## src/rtl/vga_ctrl_if.sv

```systemverilog
// Pixel request bus between the VGA timing generator and a picture generator.
// The timing side (master) issues pic_x/pic_y/pic_req and receives pic_data
// one clock later from the registered picture generator (slave).
interface vga_ctrl_if;
    localparam int unsigned CW = 10;
    localparam int unsigned PW = 12;

    logic [CW-1:0] pic_x;
    logic [CW-1:0] pic_y;
    logic          pic_req;
    logic [PW-1:0] pic_data;

    modport master (
        output pic_x,
        output pic_y,
        output pic_req,
        input  pic_data
    );

    modport slave (
        input  pic_x,
        input  pic_y,
        input  pic_req,
        output pic_data
    );
endinterface

```

## src/rtl/vga_ctrl.sv

```systemverilog
// VGA timing generator and pixel consumer.
// Runs the horizontal/vertical counters, decodes hsync/vsync, requests pixel
// coordinates one clock ahead of the active region, and gates the returned
// pic_data onto rgb. All outputs are decodes of the counter registers and rst.
module vga_ctrl #(
    parameter int unsigned H_SYNC  = 96,
    parameter int unsigned H_BACK  = 48,
    parameter int unsigned H_VALID = 640,
    parameter int unsigned H_FRONT = 16,
    parameter int unsigned V_SYNC  = 2,
    parameter int unsigned V_BACK  = 33,
    parameter int unsigned V_VALID = 480,
    parameter int unsigned V_FRONT = 10
) (
    input  logic        vga_clk,
    input  logic        rst,
    vga_ctrl_if.master  pic,
    output logic        hsync,
    output logic        vsync,
    output logic        rgb_valid,
    output logic [11:0] rgb,
    output logic        frame_start,
    output logic [7:0]  frame_cnt
);
    localparam int unsigned CW      = 10;
    localparam int unsigned H_TOTAL = H_SYNC + H_BACK + H_VALID + H_FRONT;
    localparam int unsigned V_TOTAL = V_SYNC + V_BACK + V_VALID + V_FRONT;
    localparam int unsigned HA      = H_SYNC + H_BACK;
    localparam int unsigned VA      = V_SYNC + V_BACK;

    // Counter wrap points
    localparam logic [CW-1:0] H_LAST   = CW'(H_TOTAL - 1);
    localparam logic [CW-1:0] V_LAST   = CW'(V_TOTAL - 1);

    // Sync pulse ends
    localparam logic [CW-1:0] H_SYNC_C = CW'(H_SYNC);
    localparam logic [CW-1:0] V_SYNC_C = CW'(V_SYNC);

    // Active window (rgb side)
    localparam logic [CW-1:0] HA_BEG   = CW'(HA);
    localparam logic [CW-1:0] HA_END   = CW'(HA + H_VALID);
    localparam logic [CW-1:0] VA_BEG   = CW'(VA);
    localparam logic [CW-1:0] VA_END   = CW'(VA + V_VALID);

    // Request window, one clock ahead of the active window on the same line
    localparam logic [CW-1:0] HR_BEG   = CW'(HA - 1);
    localparam logic [CW-1:0] HR_END   = CW'(HA + H_VALID - 1);

    logic [CW-1:0] cnt_h;
    logic [CW-1:0] cnt_v;

    logic h_last;
    logic v_last;
    logic h_act;
    logic h_req;
    logic v_act;

    // Position decodes shared by the counters and the output logic
    always_comb begin
        h_last = 1'b0;
        v_last = 1'b0;
        h_act  = 1'b0;
        h_req  = 1'b0;
        v_act  = 1'b0;

        h_last = (cnt_h == H_LAST);
        v_last = (cnt_v == V_LAST);
        h_act  = (cnt_h >= HA_BEG) && (cnt_h < HA_END);
        h_req  = (cnt_h >= HR_BEG) && (cnt_h < HR_END);
        v_act  = (cnt_v >= VA_BEG) && (cnt_v < VA_END);
    end

    // Horizontal/vertical counters and completed-frame counter
    always_ff @(posedge vga_clk) begin
        if (rst) begin
            cnt_h     <= '0;
            cnt_v     <= '0;
            frame_cnt <= '0;
        end else begin
            if (h_last) begin
                cnt_h <= '0;
            end else begin
                cnt_h <= cnt_h + CW'(1);
            end

            if (h_last) begin
                if (v_last) begin
                    cnt_v <= '0;
                end else begin
                    cnt_v <= cnt_v + CW'(1);
                end
            end

            if (h_last && v_last) begin
                frame_cnt <= frame_cnt + 8'd1;
            end
        end
    end

    // Output decode; reset forces the idle values regardless of counter state
    always_comb begin
        hsync       = 1'b1;
        vsync       = 1'b1;
        rgb_valid   = 1'b0;
        rgb         = 12'h000;
        frame_start = 1'b0;
        pic.pic_req = 1'b0;
        pic.pic_x   = '0;
        pic.pic_y   = '0;

        if (!rst) begin
            hsync       = (cnt_h >= H_SYNC_C);
            vsync       = (cnt_v >= V_SYNC_C);
            rgb_valid   = h_act && v_act;
            frame_start = (cnt_h == '0) && (cnt_v == '0);
            pic.pic_req = h_req && v_act;

            if (h_req && v_act) begin
                pic.pic_x = cnt_h - HR_BEG;
                pic.pic_y = cnt_v - VA_BEG;
            end

            // pic_data answers the previous cycle's request, which lands here
            if (h_act && v_act) begin
                rgb = pic.pic_data;
            end
        end
    end
endmodule

```

## src/flat_wrapper.sv

```systemverilog
// flat-port wrapper written by rule: the top's interface ports become plain ports
module vga_ctrl_flat 
#(
    parameter int unsigned H_SYNC  = 96,
    parameter int unsigned H_BACK  = 48,
    parameter int unsigned H_VALID = 640,
    parameter int unsigned H_FRONT = 16,
    parameter int unsigned V_SYNC  = 2,
    parameter int unsigned V_BACK  = 33,
    parameter int unsigned V_VALID = 480,
    parameter int unsigned V_FRONT = 10
)
  (vga_clk, rst, hsync, vsync, rgb_valid, rgb, frame_start, frame_cnt, pic_pic_x, pic_pic_y, pic_pic_req, pic_pic_data);
  vga_ctrl_if pic_i ();
  input  logic vga_clk;
  input  logic rst;
  output logic hsync;
  output logic vsync;
  output logic rgb_valid;
  output logic [11:0] rgb;
  output logic frame_start;
  output logic [7:0] frame_cnt;
  output wire logic [$bits(pic_i.pic_x)-1:0] pic_pic_x;
  output wire logic [$bits(pic_i.pic_y)-1:0] pic_pic_y;
  output wire logic [$bits(pic_i.pic_req)-1:0] pic_pic_req;
  input wire logic [$bits(pic_i.pic_data)-1:0] pic_pic_data;
  assign pic_pic_x = pic_i.pic_x;
  assign pic_pic_y = pic_i.pic_y;
  assign pic_pic_req = pic_i.pic_req;
  assign pic_i.pic_data = pic_pic_data;
  vga_ctrl #(.H_SYNC(H_SYNC), .H_BACK(H_BACK), .H_VALID(H_VALID), .H_FRONT(H_FRONT), .V_SYNC(V_SYNC), .V_BACK(V_BACK), .V_VALID(V_VALID), .V_FRONT(V_FRONT)) u_core (.vga_clk(vga_clk), .rst(rst), .pic(pic_i), .hsync(hsync), .vsync(vsync), .rgb_valid(rgb_valid), .rgb(rgb), .frame_start(frame_start), .frame_cnt(frame_cnt));
endmodule
```

## config.mk

```make
export PLATFORM = asap7
export DESIGN_NAME = vga_ctrl_flat
export DESIGN_NICKNAME = d
export VERILOG_FILES = /design/src/rtl/vga_ctrl_if.sv /design/src/rtl/vga_ctrl.sv /design/src/flat_wrapper.sv
export SDC_FILE = /design/constraint.sdc
export NUM_CORES = 1
export LEC_CHECK = 0
export BUFFER_PORTS_ARGS = -buffer_cell BUFx2_ASAP7_75t_R
export CORE_MARGIN = 3
export CORE_UTILIZATION = 30
export CORNER = BC
export DETAILED_ROUTE_END_ITERATION = 8
export GPL_ROUTABILITY_DRIVEN = 1
export GPL_TIMING_DRIVEN = 0
export PLACE_DENSITY = 0.58
export SLEW_MARGIN = 0
export SYNTH_ARGS = -nofsm -noshare
export SYNTH_HDL_FRONTEND = slang
export SYNTH_SLANG_ARGS = --single-unit
```

## constraint.sdc

```tcl
# times in ps, capacitances in fF
create_clock -name vga_clk -period 210 [get_ports vga_clk]
set_clock_uncertainty 5 [all_clocks]
set_input_delay 21 -clock vga_clk [delete_from_list [all_inputs] [get_ports vga_clk]]
set_output_delay 21 -clock vga_clk [all_outputs]
set_load 0.5 [all_outputs]
```

* Word level (Yosys, flattened, before mapping)
Cells that the tools add are included.
** Storage, ports and cells
- Register bits after elaboration :: 28
- Input port bits :: 14
- Output and inout port bits :: 45
** Operators by class
- Add/subtract/negate cells :: 5
- $lt $le $gt $ge :: 8
- Eq/ne operators :: 2
- Muxes and demuxes :: 12
- Reduce and logical (&&, ||, !) cells :: 10
** Operators with widths (count)
- 10-bit 2-to-1 mux :: 5
- 10-bit less-than comparator (second input constant) :: 3
- 12-bit 2-to-1 mux :: 2
- 10-bit by 1-bit adder with 10-bit output (second input constant) :: 2
- 10-bit equality test (second input constant) :: 2
- 10-bit by 8-bit greater-or-equal comparator with 1-bit output (second input constant) :: 2
- 10-bit logical NOT :: 2
- 10-bit by 2-bit greater-or-equal comparator with 1-bit output (second input constant) :: 1
- 10-bit by 6-bit greater-or-equal comparator with 1-bit output (second input constant) :: 1
- 10-bit by 7-bit greater-or-equal comparator with 1-bit output (second input constant) :: 1
- 10-bit by 6-bit subtractor with 10-bit output (second input constant) :: 1
- 10-bit by 8-bit subtractor with 10-bit output (second input constant) :: 1
- 8-bit by 1-bit adder with 8-bit output (second input constant) :: 1
- 1-bit logical AND :: 7
- 1-bit 2-to-1 mux :: 5
- 2-bit OR reduction :: 1

* Depth between registers and ports, before layout
Gate-level depths: netlist of run 1.
- Depth in word-level cells :: 5
- Gate-level depth with buffers :: 7
- Gate-level depth less buffers :: 5

* Least setup slack after synthesis of run 1
No wires, ideal clock.
- Kind :: reg2out
- From :: reg u_core.cnt_v[3]
- To :: out pic_pic_x[9]
- Arrival :: 192.1 ps
- Required time :: 184.0 ps
- Slack :: -8.1 ps
- Stages on the path, launching flop included :: 8
- Path buffers :: 2
- Path through :: DFFHQNx1 BUFx6f OA211x2 AND4x1 OA211x2 OA211x2 BUFx6f OA211x2
** Between the ends
- Cells in the longest elaborated chain, start to end :: 5
- Elaborated cells on any way between the ends :: 6
- Classes of those cells :: order compare (2); mux (2); reduce/logical (2)
** Ends and longest elaborated chain
- start, declared :: RTL line vga_ctrl.sv:50 : logic [CW-1:0] cnt_v;
- start signal, assigned :: RTL line vga_ctrl.sv:90 : cnt_v <= cnt_v + CW'(1);
- 10-bit by 6-bit greater-or-equal comparator with 1-bit output or 10-bit less-than comparator (tied branches) :: RTL line vga_ctrl.sv:70 : v_act = (cnt_v >= VA_BEG) && (cnt_v < VA_END);
- 1-bit logical AND (*) :: RTL line vga_ctrl.sv:70
- 1-bit logical AND (*) :: RTL line vga_ctrl.sv:118 : if (h_req && v_act) begin
- 10-bit 2-to-1 mux (*) :: RTL line vga_ctrl.sv:118
- 10-bit 2-to-1 mux (*) :: RTL line vga_ctrl.sv:111 : if (!rst) begin
- end, declared :: RTL line flat_wrapper.sv:23 : output wire logic [$bits(pic_i.pic_x)-1:0] pic_pic_x;
Every way passes the cells marked *; elsewhere a longest branch is shown, timed or not.

* Final worst setup path of run 1
- From :: reg u_core.cnt_h[5]
- To :: out pic_pic_x[9]
** Between the ends
- Cells in the longest elaborated chain, start to end :: 5
- Elaborated cells on any way between the ends :: 7
- Classes of those cells :: add/sub (1); order compare (2); mux (2); reduce/logical (2)
** Ends and longest elaborated chain
- start, declared :: RTL line vga_ctrl.sv:49 : logic [CW-1:0] cnt_h;
- start signal, assigned :: RTL line vga_ctrl.sv:83 : cnt_h <= cnt_h + CW'(1);
- 10-bit by 8-bit greater-or-equal comparator with 1-bit output or 10-bit less-than comparator (tied branches) :: RTL line vga_ctrl.sv:69 : h_req = (cnt_h >= HR_BEG) && (cnt_h < HR_END);
- 1-bit logical AND :: RTL line vga_ctrl.sv:69
- 1-bit logical AND :: RTL line vga_ctrl.sv:118
- 10-bit 2-to-1 mux (*) :: RTL line vga_ctrl.sv:118
- 10-bit 2-to-1 mux (*) :: RTL line vga_ctrl.sv:111
Marks and branches as above.

==> results of run 1 <==
cell type report:
class / count / area [um^2] / share of cell area (%)
Clock buffer: 4 / 0.335 / 0.820
Sequential cell: 28 / 8.21 / 20.1
Tie cell: 1 / 0.0437 / 0.107
Buffer: 17 / 2.03 / 4.95
Tap cell: 68 / 1.98 / 4.85
Inverter: 18 / 0.787 / 1.92
Timing Repair Buffer: 99 / 9.58 / 23.4
Multi-Input combinational cell: 165 / 17.9 / 43.9
repair_timing:
item                       in CTS  in global routing
setup endpoints to repair      46                 56
resized for setup              84                  8
setup buffers                  27                 13
pin swaps                      32                 24
cloned                          2                  0
hold buffers                    2                  0
hold endpoints to repair        2                  0
final timing paths:
check | start | end | slack [ps] | cells past startpoint
worst max-delay path | u_core.cnt_h[5]$_SDFF_PP0_ | pic_pic_x[9] | -64 | 8
worst min-delay path | rst | u_core.cnt_v[2]$_SDFFE_PP0P_ | 9 | 4
worst max register to register | u_core.cnt_h[4]$_SDFF_PP0_ | u_core.frame_cnt[4]$_SDFFE_PP0P_ | -22 | 6
worst min register to register | u_core.frame_cnt[1]$_SDFFE_PP0P_ | u_core.frame_cnt[1]$_SDFFE_PP0P_ | 49 | 2
routing by layer:
| layer | routed length [um] | part of all wire [%] | vias to the layer above |
|---|---|---|---|
| M7 | 0 | 0 | - |
| M6 | 0 | 0 | 0 |
| M5 | 19 | 2.4 | 0 |
| M4 | 100 | 12 | 16 |
| M3 | 328 | 41 | 124 |
| M2 | 357 | 44 | 1247 |
| M1 | - | - | 978 |
layout by cell type (no fill, tap or decap), types with 4 or more instances in the layout:
cell,instances
NOR2x1,7
BUFx6f,36
DFFHQNx1,25
OR5x1,5
BUFx3,33
OA211x2,4
NAND2x1,10
BUFx2,49
INVx1,18
OR4x1,11
XOR2x2,7
AND2x4,13
AND4x1,10
OR2x2,5
AND2x2,25
OA21x2,8
AND3x1,18
XNOR2x2,10
OAI21x1,6
OR3x1,10
stage by stage:
step	std cells	utilization (%)	TNS, ps	total power, mW	instance area (um^2)
2_1_floorplan	232	-	-25.9	0.227	28.0
3_3_place_gp	357	38.7	-654	0.236	34.1
3_5_place_dp	357	38.7	-676	0.237	34.1
4_1_cts	392	45.7	-2090	0.331	40.3
5_1_grt	400	46.4	-2422	0.337	40.9
6_report	400	46.4	-2006	0.329	40.9
state kept, by name, indices dropped and copies added, names as in the netlist:
signal            count
u_core.cnt_v         10
u_core.cnt_h         10
u_core.frame_cnt      8
worst reg2reg max path, delay by kind of cell (launching register included):
| family | cells | stage delay [ps] |
|---|---|---|
| simple gates | 4 | 140 |
| compound gates | 1 | 12 |
| flops | 1 | 50 |
| buf+inv | 1 | 18 |
power by group:
part	switching (mW)	internal, mW
Sequential	0.00116	0.202
Combinational	0.0135	0.0163
Clock	0.0645	0.0312
Total	0.0791	0.250
kinds of logic (layout without fill, tap and decap cells):
logic type / count (synthesis) / count (layout) / share of synthesized area [%]
simple gates: 121 / 121 / 40.2
other cells: 1 / 1 / 0.157
flops: 28 / 28 / 29.2
xor+xnor: 19 / 19 / 11.0
buf+inv: 38 / 138 / 9.24
compound gates: 25 / 25 / 10.1
==> flow_summary.json, run 1 <==
{
  "status": "finished, violations left",
  "violations": "setup timing",
  "start_kind": "register",
  "synth_cells": 232,
  "n_fill_cell": 467,
  "grt.total_usage_pct": 3.82,
  "cp.buffers_inverters": 3,
  "ys_top_cells_by_area": "DFFHQNx1 (29%), AND2x2 (12%), AND3x1 (5.9%), XNOR2x2 (5.7%), OR4x1 (4.7%)",
  "synth_cell_types": 31,
  "cts_sinks": 28,
  "viasPerCell": 5.91,
  "diodes": 0,
  "crit_family": "compound AO/OA/AOI/OAI gates",
  "io_pins": 59,
  "end_kind": "output port",
  "yosysWarningCount": 1,
  "synth_commonest_cells": "AND2x2 (38), DFFHQNx1 (28), AND3x1 (19)",
  "drc": 0,
  "h-tree-depth": 1,
  "worst_pin_slew_ps": 49.5,
  "routedWlPerCell_um": 2.02,
  "nets": 347,
  "cpMostUsedCell": "OA211x2",
  "gp_congestion": 0.528,
  "synth_fp_nets": 246,
  "use_m3_pct": 6.46,
  "peakVddDrop_mv": 3.33,
  "timing_hold_violations_final": 0,
  "gr-max-usage-layer": "M2",
  "dp_hpwl_um": 581,
  "synth_ff_type": "DFFHQNx1",
  "dr.first_iter.drc_count": 28,
  "max_cap_violations": 0,
  "first_pass_iters": 4,
  "core_area_um2": 88.2,
  "ys_ff_latch": 28,
  "synth_top_cell_by_area": "DFFHQNx1",
  "dieArea_um2": 245,
  "max_freq_mhz": 3650,
  "path_max_fanout": 9,
  "slowest_stage": "DFFHQNx1",
  "vias": 2365,
  "path_cells": "BUFx6f > AND3x2 > AO21x1 > OA211x2 > OA211x2 > BUFx6f > OA211x2 > BUFx3",
  "arrival_ps": 248,
  "worstSetupPathType": "register to output port",
  "yosysMostFrequentCell": "AND2x2",
  "grt_max_degree": 16,
  "die_w_um": 15.6,
  "yosysSeqAreaShare_pct": 29.2,
  "drive_above_1_share_pct": 60.2,
  "use_m4_pct": 2.30,
  "cts_max_path_buffers": 2,
  "synth.top_cell.area_share_pct": 29.2,
  "grt_pass1_wl_mm": 1.20,
  "cts_inserted_buffers": 3,
  "p_leak_nw": 36.6,
  "synthesis.area_um2": 27.9,
  "slew_headroom_pct": 84.5,
  "setup_slack_ps": -63.7,
  "cp.required_ps": 184,
  "finalCritPeriodShare_pct": 130,
  "fp.dieH_um": 15.6,
  "synth_area_per_cell_um2": 0.120,
  "hp-class": "input pin to register",
  "cts_tree": "done",
  "first_global_vias": 2170,
  "clkSlewWorstSetupHoldPaths_ps": 37,
  "area_delta_synth_final_pct": 46.5,
  "clock_latency_ps": 40,
  "std_cell_rows": 34,
  "pre_cts_ws_ps": -29.7,
  "wl_um": 806,
  "fin_crit_ps": 274,
  "rsz0062_at_grt": "true",
  "setup_viol": 55,
  "cts-root-buf": "BUFx2",
  "antenna_left": 0,
  "numPortBuffers": 57,
  "holdWs_ps": 8.55,
  "synth-async-reset-ratio_pct": 0,
  "drv_slew": 0,
  "use_m2_pct": 9.12,
  "p_per_area_nw_per_um2": 8050,
  "initial_core_util_pct": 31.7,
  "grt_overflow": 0,
  "slowest_delay_ps": 43
}
Note: power is estimated with default switching activity, not from simulation.
==> inputs of run 2 (changes only) <==
--- a/config.mk
+++ b/config.mk
@@ -12,7 +12,7 @@
 export DETAILED_ROUTE_END_ITERATION = 8
 export GPL_ROUTABILITY_DRIVEN = 1
 export GPL_TIMING_DRIVEN = 0
-export PLACE_DENSITY = 0.58
+export PLACE_DENSITY = 0.56
 export SLEW_MARGIN = 0
 export SYNTH_ARGS = -nofsm -noshare
 export SYNTH_HDL_FRONTEND = slang
==> constraint.sdc (replaced) <==
# times in ps, capacitances in fF
create_clock -name vga_clk -period 290 [get_ports vga_clk]
set_clock_uncertainty 5 [all_clocks]
set_input_delay 29 -clock vga_clk [delete_from_list [all_inputs] [get_ports vga_clk]]
set_output_delay 29 -clock vga_clk [all_outputs]
set_load 0.5 [all_outputs]
==> run 2 against run 1 <==
- cell count is 4.8% lower
- count of clock-buffer cells in the layout is 1 lower
- critical path depth stayed put
- die area stayed put
- highest routed layer unchanged
- global-route usage is 0.42 points lower
- via count is 7.0% lower
- power is 32% lower
- the run now ends clean
- worst hold slack worse by 0.82 ps
- non-clock buffer count is 18 lower
- register-to-register slack better by 79 ps
- clock power is 40% lower
- largest power group unchanged
- sequential share of layout area is 2.3 points higher
==> flow_summary.json, run 2 (synthesis gave the netlist of run 1 again) <==
{
  "cts_max_path_buffers": 2,
  "viasPerCell": 5.77,
  "status": "completed",
  "grt.total_usage_pct": 3.40,
  "dp_hpwl_um": 587,
  "nets": 329,
  "cts-root-buf": "BUFx2",
  "final_cell_area_um2": 36.6,
  "cts_inserted_buffers": 3,
  "grt_pass1_wl_mm": 1.08,
  "rsz0062_at_grt": "true",
  "vias": 2199,
  "slowest_delay_ps": 43,
  "io_pins": 59,
  "cts_tree": "done",
  "hp-class": "input pin to register",
  "std_cell_rows": 34,
  "area_delta_synth_final_pct": 31.0,
  "first_global_vias": 1970,
  "fp.dieH_um": 15.6,
  "die_w_um": 15.6,
  "slowest_stage": "DFFHQNx1",
  "end_kind": "output port",
  "total_power_mw": 0.224,
  "peakVddDrop_mv": 2.06,
  "p_leak_nw": 28.9,
  "p_comb_share_pct": 8.5,
  "min_to": "u_core.cnt_h[4]$_SDFF_PP0_",
  "grt_max_degree": 15,
  "p_per_area_nw_per_um2": 6130,
  "routedWlPerCell_um": 1.94,
  "clkSlewWorstSetupHoldPaths_ps": 34,
  "rr_worst_depth": 6,
  "h-tree-depth": 1,
  "arrival_ps": 249,
  "finalCritPeriodShare_pct": 97.5,
  "switching_share_pct": 23.5,
  "drc": 0,
  "min_from": "rst",
  "first_pass_iters": 4,
  "slew_headroom_pct": 84.6,
  "fin_cells": 381,
  "path_max_fanout": 5,
  "wl_um": 739,
  "gp_congestion": 0.533,
  "max_cap_violations": 0,
  "grt_overflow": 0,
  "drive_above_1_share_pct": 57.2,
  "timing_hold_violations_final": 0,
  "placed_cells_incl_taps": 357,
  "fin_crit_ps": 283,
  "final_common_cell": "BUFx2",
  "worst_pin_slew_ps": 49.3,
  "setup_tns_ps": 0,
  "setup_viol": 0,
  "dpl_cell_area_um2": 34.1,
  "dieArea_um2": 245,
  "p_int_mw": 0.172,
  "start_kind": "register",
  "path_cells": "BUFx6f > OA211x2 > AND4x1 > OA211x2 > OA211x2 > BUFx6f > OA211x2 > BUFx3",
  "drv_slew": 0,
  "min_path_cells": 3,
  "antenna_left": 0,
  "max_freq_mhz": 3540,
  "largest_registers": "u_core.cnt_h x10, u_core.cnt_v x10, u_core.frame_cnt x8",
  "cts_sinks": 28,
  "initial_core_util_pct": 31.7,
  "final_cell_mix": "BUFx2 (67), AND2x2 (38), DFFHQNx1 (26)",
  "cpMostUsedCell": "OA211x2",
  "dr.first_iter.drc_count": 30,
  "cp.required_ps": 256,
  "core_area_um2": 88.2,
  "r2r-end": "u_core.frame_cnt[4]$_SDFFE_PP0P_",
  "r2r_start": "u_core.cnt_h[1]$_SDFF_PP0_",
  "seq_power_share_pct": 65.8,
  "p_clk_share_pct": 25.7,
  "p_switching_mw": 0.0528,
  "numPortBuffers": 57,
  "worstSetupPathType": "register to output port",
  "clock_latency_ps": 38,
  "ff2ff_setup_slack_ps": 57,
  "diodes": 0,
  "holdWs_ps": 7.73
}
run 2: cell count changes in the layout (fill, tap and decap cells not counted), moves of 9 or more:
cell and delta:
BUFx6f -27, AND2x2 +13, BUFx3 -9, AND2x4 -13, BUFx2 +18
run 2: layer usage:
metal	wire (um)	part of all wire, %	GRT usage (%)	vias to the layer above
M7	0	0	0	-
M6	0	0	0	0
M5	20	2.7	0.811	0
M4	100	14	2.62	19
M3	283	38	5.38	100
M2	335	45	7.97	1139
M1	-	-	-	941
run 2: worst max path at each step:
stage / to / startpoint
finish: pic_pic_x[9] / u_core.cnt_v[2]$_SDFFE_PP0P_
detailed placement: pic_pic_x[9] / u_core.cnt_v[3]$_SDFFE_PP0P_
CTS: pic_pic_x[9] / u_core.cnt_v[8]$_SDFFE_PP0P_
floorplan: pic_pic_x[9] / u_core.cnt_v[3]$_SDFFE_PP0P_
global route: pic_pic_x[9] / u_core.cnt_v[2]$_SDFFE_PP0P_
global placement: pic_pic_x[9] / u_core.cnt_v[2]$_SDFFE_PP0P_
run 2: worst max-delay path: cells and delay by family, from the launching register on:
kind	cells	cell delay, ps
compound gates	4	110
buf+inv	3	44
flops	1	43
simple gates	1	14
run 2: layout make-up:
type,count,area [um^2]
Clock buffer,3,0.219
Tie cell,1,0.0437
Buffer,20,2.20
Sequential cell,28,8.19
Tap cell,68,1.98
Fill cell,480,51.6
Inverter,18,0.787
Timing Repair Buffer,78,5.99
Multi-Input combinational cell,165,17.2
run 2: power groups by stage:
stage / Clock, mW / Sequential, mW / Combinational, mW
floorplan: 0 / 0.154 / 0.0106
global placement: 0 / 0.154 / 0.0174
detailed placement: 0 / 0.154 / 0.0175
CTS: 0.0594 / 0.148 / 0.0178
global route: 0.0621 / 0.148 / 0.0201
finish: 0.0578 / 0.148 / 0.0190
run 2: through the flow:
step / worst slack, ps / utilization, %
floorplan: 63.9 / -
global placement: 41.7 / 38.6
detailed placement: 40.6 / 38.6
CTS: 0.236 / 39.6
global route: -1.04 / 41.5
finish: 7.15 / 41.5
run 2: timing repair:
| item | CTS | global route |
|---|---|---|
| resized for setup | 6 | 13 |
| hold endpoints to repair | 1 | 0 |
| pin swaps | 1 | 4 |
| cloned | 0 | 1 |
| setup buffers | 5 | 14 |
| hold buffers | 1 | 0 |
| endpoints found under the setup margin | 6 | 20 |
